`src/rtl/rand_slice_buffer.sv`:
```
// Buffers whole words from a single-cycle random generator and serves them as
// narrow LSB-first slices to one consumer over a valid/ready handshake.
module rand_slice_buffer #(
    parameter int SRC_W = 256,
    parameter int OUT_W = 16,
    parameter int DEPTH = 2,
    parameter int CNT_W = 32
) (
    input  logic                         clk,
    input  logic                         rst,
    input  logic                         en,
    output logic                         gen_en,
    input  logic [SRC_W-1:0]             gen_rand,
    output logic                         out_valid,
    input  logic                         out_ready,
    output logic [OUT_W-1:0]             out_data,
    output logic [$clog2(DEPTH+1)-1:0]   level,
    output logic [CNT_W-1:0]             words_used
);

    localparam int NSL   = SRC_W / OUT_W;
    localparam int IDX_W = (NSL > 1) ? $clog2(NSL) : 1;
    localparam int PTR_W = (DEPTH > 1) ? $clog2(DEPTH) : 1;
    localparam int LVL_W = $clog2(DEPTH + 1);

    logic [SRC_W-1:0] mem_q [DEPTH];

    logic [LVL_W-1:0] level_q, level_d;
    logic [PTR_W-1:0] head_q, head_d;
    logic [PTR_W-1:0] tail_q, tail_d;
    logic [IDX_W-1:0] idx_q, idx_d;
    logic [CNT_W-1:0] words_used_q, words_used_d;

    logic xfer;
    logic last_slice;
    logic pop;
    logic push;

    // Pointers wrap at DEPTH-1 so non-power-of-two depths work.
    function automatic logic [PTR_W-1:0] ptr_inc(input logic [PTR_W-1:0] p);
        if (p == PTR_W'(DEPTH - 1)) begin
            return '0;
        end
        return p + 1'b1;
    endfunction

    function automatic logic [OUT_W-1:0] slice_of(input logic [SRC_W-1:0] word,
                                                  input logic [IDX_W-1:0] idx);
        logic [OUT_W-1:0] sel;
        sel = '0;
        for (int i = 0; i < NSL; i++) begin
            if (idx == IDX_W'(i)) begin
                sel = word[i*OUT_W +: OUT_W];
            end
        end
        return sel;
    endfunction

    always_comb begin
        // Refill never looks at out_ready: a full buffer waits one cycle after a pop.
        gen_en     = en & ~rst & (level_q < LVL_W'(DEPTH));
        out_valid  = (level_q != '0);
        xfer       = out_valid & out_ready;
        last_slice = (idx_q == IDX_W'(NSL - 1));
        pop        = xfer & last_slice;
        push       = gen_en;

        idx_d = idx_q;
        if (xfer) begin
            idx_d = last_slice ? '0 : idx_q + 1'b1;
        end

        head_d = pop  ? ptr_inc(head_q) : head_q;
        tail_d = push ? ptr_inc(tail_q) : tail_q;

        level_d = level_q;
        if (push && !pop) begin
            level_d = level_q + 1'b1;
        end else if (pop && !push) begin
            level_d = level_q - 1'b1;
        end

        words_used_d = pop ? words_used_q + CNT_W'(1) : words_used_q;

        out_data = out_valid ? slice_of(mem_q[head_q], idx_q) : '0;
    end

    always_ff @(posedge clk) begin
        if (rst) begin
            level_q      <= '0;
            head_q       <= '0;
            tail_q       <= '0;
            idx_q        <= '0;
            words_used_q <= '0;
        end else begin
            level_q      <= level_d;
            head_q       <= head_d;
            tail_q       <= tail_d;
            idx_q        <= idx_d;
            words_used_q <= words_used_d;
        end
    end

    always_ff @(posedge clk) begin
        if (push) begin
            mem_q[tail_q] <= gen_rand;
        end
    end

    assign level      = level_q;
    assign words_used = words_used_q;

endmodule

```
`config.mk`:
```
export PLATFORM = ihp-sg13g2
export DESIGN_NAME = rand_slice_buffer
export DESIGN_NICKNAME = d
export VERILOG_FILES = /design/src/rtl/rand_slice_buffer.sv
export SDC_FILE = /design/constraint.sdc
export NUM_CORES = 1
export LEC_CHECK = 0
export ABC_CLOCK_PERIOD_IN_PS = 4200
export BUFFER_PORTS_ARGS = -buffer_cell sg13g2_buf_4
export CAP_MARGIN = 15
export CORE_MARGIN = 25
export CORE_UTILIZATION = 62
export DETAILED_ROUTE_END_ITERATION = 10
export MAX_ROUTING_LAYER = Metal4
export PLACE_DENSITY = 0.86
export SLEW_MARGIN = 5
export SYNTH_ARGS = -nofsm -noshare
export SYNTH_HDL_FRONTEND = slang
export SYNTH_SLANG_ARGS = --single-unit
export TNS_END_PERCENT = 20
```
`constraint.sdc`:
```
create_clock -name clk -period 4.2 [get_ports clk]
set_clock_uncertainty 0.2 [all_clocks]
set_input_delay 0.21 -clock clk [delete_from_list [all_inputs] [get_ports clk]]
set_output_delay 0.21 -clock clk [all_outputs]
set_load 0.01 [all_outputs]
```
==> results.py, run 1 <==
metrics = {
    "outcome": {
        "outcome": "finished, violations left",
        "violations": "max-fanout violations",
    },
    "die": {
        "die_area_um2": 103000,
        "die_w_um": 320,
        "core-area_um2": 72400,
        "ios": 312,
        "initial_utilization_pct": 62.5,
        "rows": 71,
        "nWellTaps": 0,
        "die_h_um": 320,
    },
    "grt": {
        "antenna_found_initial": 4,
        "grt.overflow.total": 0,
        "grt_pass1_wl_um": 180000,
        "grt_pass1_vias": 20900,
        "track_usage_pct": 21.6,
        "grt_max_degree": 17,
    },
    "route": {
        "num_vias": 20000,
        "drt_iter0_drc": 1634,
        "drc": 0,
        "ant_nets": 0,
        "avgRoutedWirePerCell_um": 40.3,
        "dr_wl_metal3_um": 49000,
        "vias_per_cell": 6.43,
        "wl_um": 125000,
        "dr_wl_metal4_um": 11000,
        "wl_metal2_um": 65100,
        "drtPass1Iterations": 5,
    },
    "min_path": {
        "holdPathStages": 1,
        "worstHoldPathType": "register to register",
        "min_to": "mem_q[1][237]",
        "worstHoldStart": "mem_q[1][237]",
    },
    "synth": {
        "synth_warnings": 1,
        "netlist_instances": 1863,
        "yosys.area.top_type": "dfrbpq_1",
        "synth_area_per_cell_um2": 24.3,
        "seq_area_frac_synth_pct": 59.9,
        "netlist_top_cells_area": "dfrbpq_1 (60%), mux2_1 (25%), a22oi_1 (3.4%)",
        "synth_top_area_share_pct": 59.9,
        "netlist_area_um2": 45300,
        "synth-seq-cells": 553,
        "ys_types": 30,
    },
    "placed_design": {
        "placed_cells": 2742,
        "place_area_um2": 53600,
        "place_congestion": 0.701,
        "portBuffers": 311,
        "dp_hpwl_um": 83400,
    },
    "setup_path": {
        "cp-startpoint": "idx_q[0]",
        "reg2reg_slack_ns": 1.67,
        "startpoint_type": "register",
        "end_kind": "primary output",
        "critPathArrivalTime_ns": 2.87,
        "worst-setup-path-type": "register to primary output",
        "required_ns": 3.79,
        "r2r_cells": 7,
        "timing.rr.start": "level[1]",
        "path_max_fanout": 6,
        "r2r-end": "mem_q[0][10]",
    },
    "clocking": {
        "cts.sinks": 553,
        "cts_resized": 0,
        "cts_tree": "built",
        "clk_latency_ns": 0.42,
        "numCtsBuffers": 87,
        "clockBufferDepth": 3,
        "clk_pin_slew_ns": 0.03,
        "clockRootBuffer": "buf_8",
        "htree_levels": 4,
    },
    "power": {
        "p_int_w": 0.0136,
        "switchingPower_w": 0.00310,
        "peakVddDrop_mv": 9.61,
        "p_comb_share_pct": 11.2,
        "switching_share_pct": 18.6,
        "power_leakage_nw": 1280,
        "powerDensity_nw_per_um2": 268,
        "clockPowerShare_pct": 30.6,
        "seqPwrFrac_pct": 58.2,
    },
    "layout": {
        "design_area_um2": 62300,
        "layout.nets": 3351,
        "drive_gt1_share_pct": 13.5,
        "area.sequential_um2": 27100,
        "instances_no_fill": 3104,
        "synthToLayoutAreaGrowth_pct": 37.6,
        "fillCellCount": 1946,
        "multi_input_area_um2": 16700,
        "utilization_pct": 86.1,
    },
    "timing": {
        "fmax_mhz": 305,
        "hold_violations": 0,
        "fanout_violations": 1,
        "min_period_ns": 3.28,
        "worst_pin_slew_ns": 1.04,
        "setup_violations": 0,
        "slew_violations": 0,
        "setup-tns-final_ns": 0,
        "period_share_pct": 78.1,
        "grt_setup_unrepaired": "false",
        "slew_headroom_pct": 58.4,
    },
    "job": {
        "drv_cap": 0,
    },
}
==> critical path, cell delays in order, from the launching register on <==
cell      delay [ns]
dfrbpq_1        0.22
buf_1           0.15
nor4_1          0.85
buf_1           0.34
a22oi_1         0.12
nand2_1         0.17
nor2_1          0.10
a21oi_1         0.29
buf_4           0.20
==> power groups by stage <==
stage	registers, W	clock network, W	logic (W)
2_1_floorplan	0.00940	0	0.00114
6_report	0.00971	0.00509	0.00187
4_1_cts	0.00964	0.00499	0.00175
3_5_place_dp	0.00968	0	0.00156
5_1_grt	0.00980	0.00525	0.00198
3_3_place_gp	0.00961	0	0.00151
==> cell usage after synthesis, drive strengths merged <==
cell type and instances:
a21o 3, a21oi 26, a221oi 23, a22oi 140, and2 22, and3 9, and4 11, buf 156
dfrbpq 553, inv 13, mux2 629, nand2 54, nand3 52, nand3b 1, nand4 35, nor2 55
nor2b 6, nor3 12, nor4 4, o21ai 18, or3 1, or4 1, tiehi 1, xnor2 25
xor2 13
==> cell families (layout without fill, tap and decap cells) <==
| family | Yosys count | count (layout) | synth area share [%] |
|---|---|---|---|
| buffers and inverters | 169 | 855 | 3.31 |
| other | 1 | 556 | 0.0160 |
| flip-flops | 553 | 553 | 59.9 |
| XOR/XNOR | 38 | 38 | 1.22 |
| AND/OR/NAND/NOR | 263 | 263 | 5.33 |
| multiplexers | 629 | 629 | 25.2 |
| AO/OA/AOI/OAI | 210 | 210 | 5.06 |
==> sequential cells by signal, summed over array words and instances, names as in the netlist, named ones only <==
name and flops:
words_used 32, tail_q 1, level 2, head_q 1
mem_q 512, idx_q 4
==> what timing repair did <==
action,4_1_cts,5_1_grt
setup buffers,0,0
setup endpoints to repair,0,0
endpoints found under the hold margin,524,0
hold buffers,260,0
==> worst max-delay path by stage <==
stage	depth (start not counted)	slack, ns	end
2_1_floorplan	10	2.57	words_used[31]
6_report	8	0.92	out_data[5]
4_1_cts	11	0.99	out_data[10]
3_5_place_dp	11	1.48	out_data[10]
3_3_place_gp	9	1.55	out_data[1]
5_1_grt	11	0.75	out_data[10]
==> metal layers <==
layer / global-route usage (%) / vias to the layer above / share of wire [%]
Metal3: 21.8 / 1113 / 39
Metal1: - / 9168 / -
Metal5: - / - / 0
Metal4: 2.64 / 0 / 8.8
Metal2: 40.4 / 9688 / 52
==> final cells by class <==
type,instances,area share (%)
flip-flops and latches,553,43.5
multi-input cells,1140,26.8
repair buffers,743,16.1
clock buffers,98,7.10
tie cells,553,6.44
inverters,13,0.114
diodes,3,0.0262
clock inverters,1,0.00874
==> metrics by stage <==
step	hold WS [ns]	worst slack (ns)	total power, W
after floorplan	0.0979	2.57	0.0105
after global placement	0.108	1.55	0.0111
after detailed placement	0.109	1.48	0.0112
after CTS	0.0895	0.989	0.0164
after global routing	0.110	0.748	0.0170
final	0.117	0.918	0.0167
==> placed cells by master (no fill, tap or decap), types with 9 or more instances in the layout <==
cell,netlist,final
mux2_1,629,629
dfrbpq_1,553,553
tiehi,1,553
buf_4,8,311
dlygate4sd3_1,0,260
buf_1,50,168
a22oi_1,140,140
buf_16,0,97
nor2_1,54,54
nand2_1,54,54
nand3_1,52,52
nand4_1,35,35
a21oi_1,26,26
xnor2_1,25,25
a221oi_1,23,23
and2_1,22,22
o21ai_1,18,18
inv_1,13,14
xor2_1,13,13
and4_1,11,11
and3_1,9,9
Note: power is estimated with default switching activity, not from simulation.
==> run 2: changes to the inputs <==
--- a/config.mk
+++ b/config.mk
@@ -5,14 +5,15 @@
 export SDC_FILE = /design/constraint.sdc
 export NUM_CORES = 1
 export LEC_CHECK = 0
-export ABC_CLOCK_PERIOD_IN_PS = 4200
+export ABC_AREA = 1
+export ABC_CLOCK_PERIOD_IN_PS = 3000
 export BUFFER_PORTS_ARGS = -buffer_cell sg13g2_buf_4
 export CAP_MARGIN = 15
 export CORE_MARGIN = 25
-export CORE_UTILIZATION = 62
+export CORE_UTILIZATION = 52
 export DETAILED_ROUTE_END_ITERATION = 10
 export MAX_ROUTING_LAYER = Metal4
-export PLACE_DENSITY = 0.86
+export PLACE_DENSITY = 0.77
 export SLEW_MARGIN = 5
 export SYNTH_ARGS = -nofsm -noshare
 export SYNTH_HDL_FRONTEND = slang
==> constraint.sdc (replaced) <==
create_clock -name clk -period 3 [get_ports clk]
set_clock_uncertainty 0.2 [all_clocks]
set_input_delay 0.15 -clock clk [delete_from_list [all_inputs] [get_ports clk]]
set_output_delay 0.15 -clock clk [all_outputs]
set_load 0.01 [all_outputs]
==> run 2 against run 1 <==
Net effect:
- the run still ends with max-fanout violations unresolved
- critical path type unchanged
- combinational power is 22% higher
- critical path depth grew 2
- non-clock buffer count grew 114
==> results.py, run 2 <==
metrics = {
    "setup_path": {
        "path_max_fanout": 8,
        "r2r_cells": 13,
        "end_kind": "primary output",
        "critPathArrivalTime_ns": 2.48,
        "required_ns": 2.65,
        "r2r-end": "words_used[31]",
        "timing.rr.start": "idx_q[2]",
        "reg2reg_slack_ns": 0.60,
        "startpoint_type": "register",
        "worst-setup-path-type": "register to primary output",
    },
    "layout": {
        "layout.nets": 4427,
        "instances_no_fill": 4178,
        "max_flop_register": "mem_q",
        "synthToLayoutAreaGrowth_pct": 38.9,
        "drive_gt1_share_pct": 10.9,
        "final_cell_mix": "dfrbpq_1 (553), tiehi (553), nand2_1 (444), a21oi_1 (374), nor2_1 (328)",
        "design_area_um2": 64000,
        "largest_reg_flops": 512,
        "fillCellCount": 3689,
        "utilization_pct": 73.0,
    },
    "synth": {
        "synth_warnings": 1,
        "netlist_instances": 2861,
        "seq_area_frac_synth_pct": 58.8,
        "ys_top_cells_by_count": "dfrbpq_1 (553), nand2_1 (446), a21oi_1 (375)",
        "synth-seq-cells": 553,
        "ys_types": 30,
        "synth_top_area_share_pct": 58.8,
        "yosys.area.top_type": "dfrbpq_1",
        "netlist_area_um2": 46100,
        "netlist_top_cells_area": "dfrbpq_1 (59%), a21oi_1 (7.4%), nand2_1 (7.0%)",
        "synth_most_common_cell": "dfrbpq_1",
        "synth_top_flop_cell": "dfrbpq_1",
        "synth_area_per_cell_um2": 16.1,
    },
    "clocking": {
        "htree_levels": 4,
        "cts.sinks": 553,
        "numCtsBuffers": 87,
        "cts_tree": "built",
        "cts_setup_buffers": 0,
        "clk_latency_ns": 0.33,
        "clockRootBuffer": "buf_16",
        "clk_pin_slew_ns": 0.02,
        "clockBufferDepth": 3,
    },
    "grt": {
        "track_usage_pct": 18.6,
        "antenna_found_initial": 1,
        "grt.overflow.total": 0,
        "grt_pass1_vias": 24100,
        "grt_max_degree": 17,
        "grt_pass1_wl_um": 186000,
    },
    "timing": {
        "period_share_pct": 94.2,
        "fmax_mhz": 354,
        "fanout_violations": 1,
        "min_period_ns": 2.83,
        "worst_pin_slew_ns": 0.750,
        "slew_violations": 0,
        "setup-tns-final_ns": 0,
        "grt_setup_unrepaired": "true",
        "hold_violations": 0,
        "setup_violations": 0,
        "slew_headroom_pct": 70.1,
    },
    "die": {
        "die_area_um2": 121000,
        "nWellTaps": 0,
        "rows": 78,
        "core-area_um2": 87600,
        "ios": 312,
        "die_h_um": 348,
        "initial_utilization_pct": 52.6,
        "die_w_um": 348,
    },
    "placed_design": {
        "portBuffers": 311,
        "dp_hpwl_um": 96100,
        "place_congestion": 0.670,
        "place_area_um2": 55200,
        "placed_cells": 3819,
    },
    "power": {
        "power_leakage_nw": 2020,
        "powerDensity_nw_per_um2": 353,
        "peakVddDrop_mv": 18.0,
    },
    "route": {
        "drtPass1Iterations": 5,
        "avgRoutedWirePerCell_um": 30.7,
        "wl_um": 128000,
        "drc": 0,
        "ant_nets": 0,
        "drt_iter0_drc": 1839,
        "vias_per_cell": 5.72,
        "num_vias": 23900,
    },
    "job": {
        "drv_cap": 0,
    },
    "min_path": {
        "worstHoldPathType": "register to register",
        "worstHoldStart": "mem_q[0][21]",
        "min_to": "mem_q[0][21]",
        "holdPathStages": 2,
    },
    "outcome": {
        "violations": "max-fanout violations",
        "outcome": "finished, violations left",
    },
}
[run 2: changes by cell type after synthesis, moves of 252 or more]
cell and delta:
o21ai_1 +252, a21oi_1 +349, nor2_1 +275, mux2_1 -603, inv_1 +296, nand2_1 +392
[run 2: worst max-delay path by stage]
| stage | start | endpoint | cells past startpoint |
|---|---|---|---|
| floorplan | level[0] | words_used[19] | 17 |
| global placement | idx_q[1] | out_data[1] | 13 |
| detailed placement | idx_q[1] | out_data[1] | 13 |
| CTS | idx_q[1] | out_data[1] | 13 |
| global route | idx_q[1] | out_data[1] | 13 |
| finish | register | out_data[5] | 10 |
[run 2: where the power goes]
group | total [W] | switching [W] | internal [W]
combinational | 0.00229 | 0.00120 | 0.00109
sequential | 0.0132 | 0.000866 | 0.0124
clock | 0.00708 | 0.00234 | 0.00474
total | 0.0226 | 0.00441 | 0.0182
[run 2: per-stage QoR]
step                total power [W]  setup WS [ns]  hold WS [ns]
floorplan                    0.0141           1.09        0.0639
global placement             0.0151          0.393        0.0771
detailed placement           0.0152          0.350        0.0803
CTS                          0.0224         0.0395        0.0877
global route                 0.0232        -0.0123        0.0981
finish                       0.0226          0.175        0.0862
[run 2: logic make-up after synthesis]
group	Yosys count	synth area share (%)
AO/OA/AOI/OAI	791	16.3
XOR/XNOR	2	0.0630
buffers and inverters	501	6.94
flip-flops	553	58.8
multiplexers	26	1.02
other	1	0.0158
AND/OR/NAND/NOR	987	16.8
[run 2: cell type report]
cell class	count	area, µm²	share of cell area (%)
clock buffers	98	4450	6.95
multi-input cells	1806	15800	24.7
tie cells	553	4010	6.27
flip-flops and latches	553	27100	42.3
repair buffers	857	10900	17.1
inverters	309	1690	2.64
diodes	1	5.44	0.00851
clock inverters	1	5.44	0.00851
[run 2: critical path: stages (launching register included)]
cell      delay, ns
dfrbpq_1       0.27
buf_1          0.21
buf_1          0.17
buf_1          0.17
buf_1          0.21
mux2_1         0.21
a22oi_1        0.11
nand3_1        0.10
nor4_1         0.37
a21oi_1        0.20
buf_4          0.12
[run 2: per-layer routing]
metal	global-route usage (%)	routed length, µm	vias to the layer above
Metal1	-	-	11900
Metal3	21.8	57900	890
Metal4	1.11	7980	0
Metal2	32.1	62400	11100
Metal5	-	0	-
[run 2: timing repair]
item,4_1_cts,5_1_grt
hold buffers,259,0
hold endpoints to repair,530,0
pin swaps,2,2
setup endpoints to repair,1,3
gates resized for setup,2,11
==> run 3: changes to the inputs <==
--- a/config.mk
+++ b/config.mk
@@ -9,8 +9,11 @@
 export ABC_CLOCK_PERIOD_IN_PS = 3000
 export BUFFER_PORTS_ARGS = -buffer_cell sg13g2_buf_4
 export CAP_MARGIN = 15
+export CELL_PAD_IN_SITES_DETAIL_PLACEMENT = 1
+export CELL_PAD_IN_SITES_GLOBAL_PLACEMENT = 2
 export CORE_MARGIN = 25
-export CORE_UTILIZATION = 52
+export CORE_UTILIZATION = 35
+export CTS_BUF_LIST = sg13g2_buf_16
 export DETAILED_ROUTE_END_ITERATION = 10
 export MAX_ROUTING_LAYER = Metal4
 export PLACE_DENSITY = 0.77
==> run 3 against run 2 <==
Net effect:
- the flow still finishes with violations (max-fanout violations)
- die area up 41%
- routed wire length up 10%
- worst setup slack worse by 0.0047 ns
- sequential share of layout area about the same
- total power up 0.34%
- first-iteration DRC count down 35%
- worst hold slack better by 0.0013 ns
- critical path type unchanged
==> results.py, run 3 (synthesized netlist as in run 2, its figures left out) <==
metrics = {
    "layout": {
        "instances_no_fill": 4180,
        "drive_gt1_share_pct": 11.2,
        "area.sequential_um2": 27100,
        "final_cell_mix": "dfrbpq_1 (553), tiehi (553), nand2_1 (444), a21oi_1 (373), nor2_1 (327)",
        "layout.nets": 4430,
        "fillCellCount": 8706,
        "synthToLayoutAreaGrowth_pct": 39.0,
        "multi_input_area_um2": 15800,
        "largest_reg_flops": 512,
        "max_flop_register": "mem_q",
        "n_antenna_cell": 0,
    },
    "route": {
        "ant_nets": 0,
        "avgRoutedWirePerCell_um": 33.9,
        "num_vias": 22700,
        "vias_per_cell": 5.43,
        "drt_iter0_drc": 1191,
        "wl_um": 142000,
        "dr_wl_metal4_um": 1610,
        "wl_metal2_um": 70800,
        "dr_wl_metal3_um": 69300,
        "drc": 0,
        "drtPass1Iterations": 5,
    },
    "setup_path": {
        "crit_path_max_incr_delay_ns": 0.42,
        "cp_cell_sequence": "nor2_1, nand2_1, inv_1, buf_1, a22oi_1, nand3_1, o21ai_1, nand4_1, a21oi_2, nor2_1, buf_4",
        "path_max_fanout": 8,
        "end_kind": "primary output",
        "required_ns": 2.65,
        "timing.rr.start": "idx_q[2]",
        "crit_slowest_cell": "nand4_1",
        "cp-startpoint": "idx_q[0]",
        "critPathArrivalTime_ns": 2.48,
        "reg2reg_slack_ns": 0.74,
        "cp_common_cell": "nor2_1",
        "worst-setup-path-type": "register to primary output",
        "startpoint_type": "register",
    },
    "grt": {
        "antenna_found_initial": 0,
        "track_usage_pct": 14.7,
        "grt_pass1_wl_um": 205000,
        "grt.overflow.total": 0,
        "grt_max_degree": 17,
        "grt_pass1_vias": 25500,
    },
    "timing": {
        "setup_violations": 0,
        "min_period_ns": 2.83,
        "worst_pin_slew_ns": 0.513,
        "hold_violations": 0,
        "fanout_violations": 1,
        "setup-tns-final_ns": 0,
        "period_share_pct": 94.3,
        "slew_headroom_pct": 79.6,
        "fmax_mhz": 353,
        "slew_violations": 0,
        "grt_setup_unrepaired": "true",
    },
    "power": {
        "powerDensity_nw_per_um2": 354,
        "power_leakage_nw": 4200,
        "switchingPower_w": 0.00447,
        "switching_share_pct": 19.7,
        "peakVddDrop_mv": 21.2,
        "seqPwrFrac_pct": 58.4,
        "clockPowerShare_pct": 31.4,
        "p_comb_share_pct": 10.1,
        "p_int_w": 0.0182,
    },
    "clocking": {
        "cts_tree": "built",
        "clk_latency_ns": 0.34,
        "cts.sinks": 553,
        "clockRootBuffer": "buf_16",
        "clk_pin_slew_ns": 0.02,
        "htree_levels": 4,
        "numCtsBuffers": 87,
        "clockBufferDepth": 3,
    },
    "die": {
        "initial_utilization_pct": 35.4,
        "nWellTaps": 0,
        "rows": 95,
        "die_w_um": 413,
        "die_h_um": 413,
        "die_area_um2": 170000,
        "ios": 312,
        "core-area_um2": 130000,
    },
    "outcome": {
        "outcome": "finished, violations left",
        "violations": "max-fanout violations",
    },
    "placed_design": {
        "place_congestion": 0.654,
        "dp_hpwl_um": 116000,
        "placed_cells": 3821,
        "portBuffers": 311,
    },
    "job": {
        "drv_cap": 0,
    },
    "min_path": {
        "worstHoldPathType": "register to register",
        "worstHoldStart": "mem_q[0][21]",
    },
}
==> run 3: metrics by stage <==
stage / cell area (µm²) / hold WS, ns / util (%) / setup WS [ns] / power, W
2_1_floorplan: 50100 / 0.0639 / - / 1.09 / 0.0141
3_3_place_gp: 55300 / 0.0771 / 42.5 / 0.233 / 0.0152
3_5_place_dp: 55300 / 0.0813 / 42.5 / 0.214 / 0.0154
4_1_cts: 64000 / 0.0862 / 49.2 / 0.0156 / 0.0227
5_1_grt: 64000 / 0.0648 / 49.3 / -0.0453 / 0.0234
6_report: 64000 / 0.0875 / 49.3 / 0.170 / 0.0227
==> run 3: final timing paths <==
check | end | depth (start not counted)
setup / recovery | out_data[1] | 11
hold / removal | mem_q[0][21] | 2
setup reg to reg | words_used[19] | 12
hold reg to reg | mem_q[0][21] | 2
==> run 3: metal layers <==
layer	track usage, %	part of all wire, %	up-vias
Metal4	0.0807	1.1	0
Metal3	18.9	49	218
Metal2	24.2	50	10600
Metal1	-	-	11900
Metal5	-	0	-
==> run 3: power groups by stage <==
stage | sequential (W) | combinational (W) | clock [W]
final | 0.0132 | 0.00230 | 0.00713
after global routing | 0.0134 | 0.00259 | 0.00743
after CTS | 0.0133 | 0.00228 | 0.00716
after detailed placement | 0.0133 | 0.00203 | 0
after global placement | 0.0133 | 0.00193 | 0
after floorplan | 0.0128 | 0.00131 | 0
==> run 3: worst max-delay path, delay by kind of cell (launching register included) <==
family / cells / cell delay, ns
buffers and inverters: 3 / 0.49
flip-flops: 1 / 0.24
AO/OA/AOI/OAI: 3 / 0.60
AND/OR/NAND/NOR: 5 / 0.79
==> run 3: repair_timing <==
| action | 4_1_cts | 5_1_grt |
|---|---|---|
| hold endpoints to repair | 526 | 0 |
| endpoints found under the setup margin | 1 | 5 |
| hold buffers | 260 | 0 |
| gates resized for setup | 3 | 9 |
| setup buffers | 0 | 0 |
| pin swaps | 2 | 2 |
==> run 3: cell type report <==
type                            instances  area share (%)
Sequential cell                       553            42.3
Clock inverter                          1         0.00850
Tie cell                              553            6.27
Multi-Input combinational cell       1806            24.7
Inverter                              309            2.63
Timing Repair Buffer                  860            17.2
Clock buffer                           98            6.94
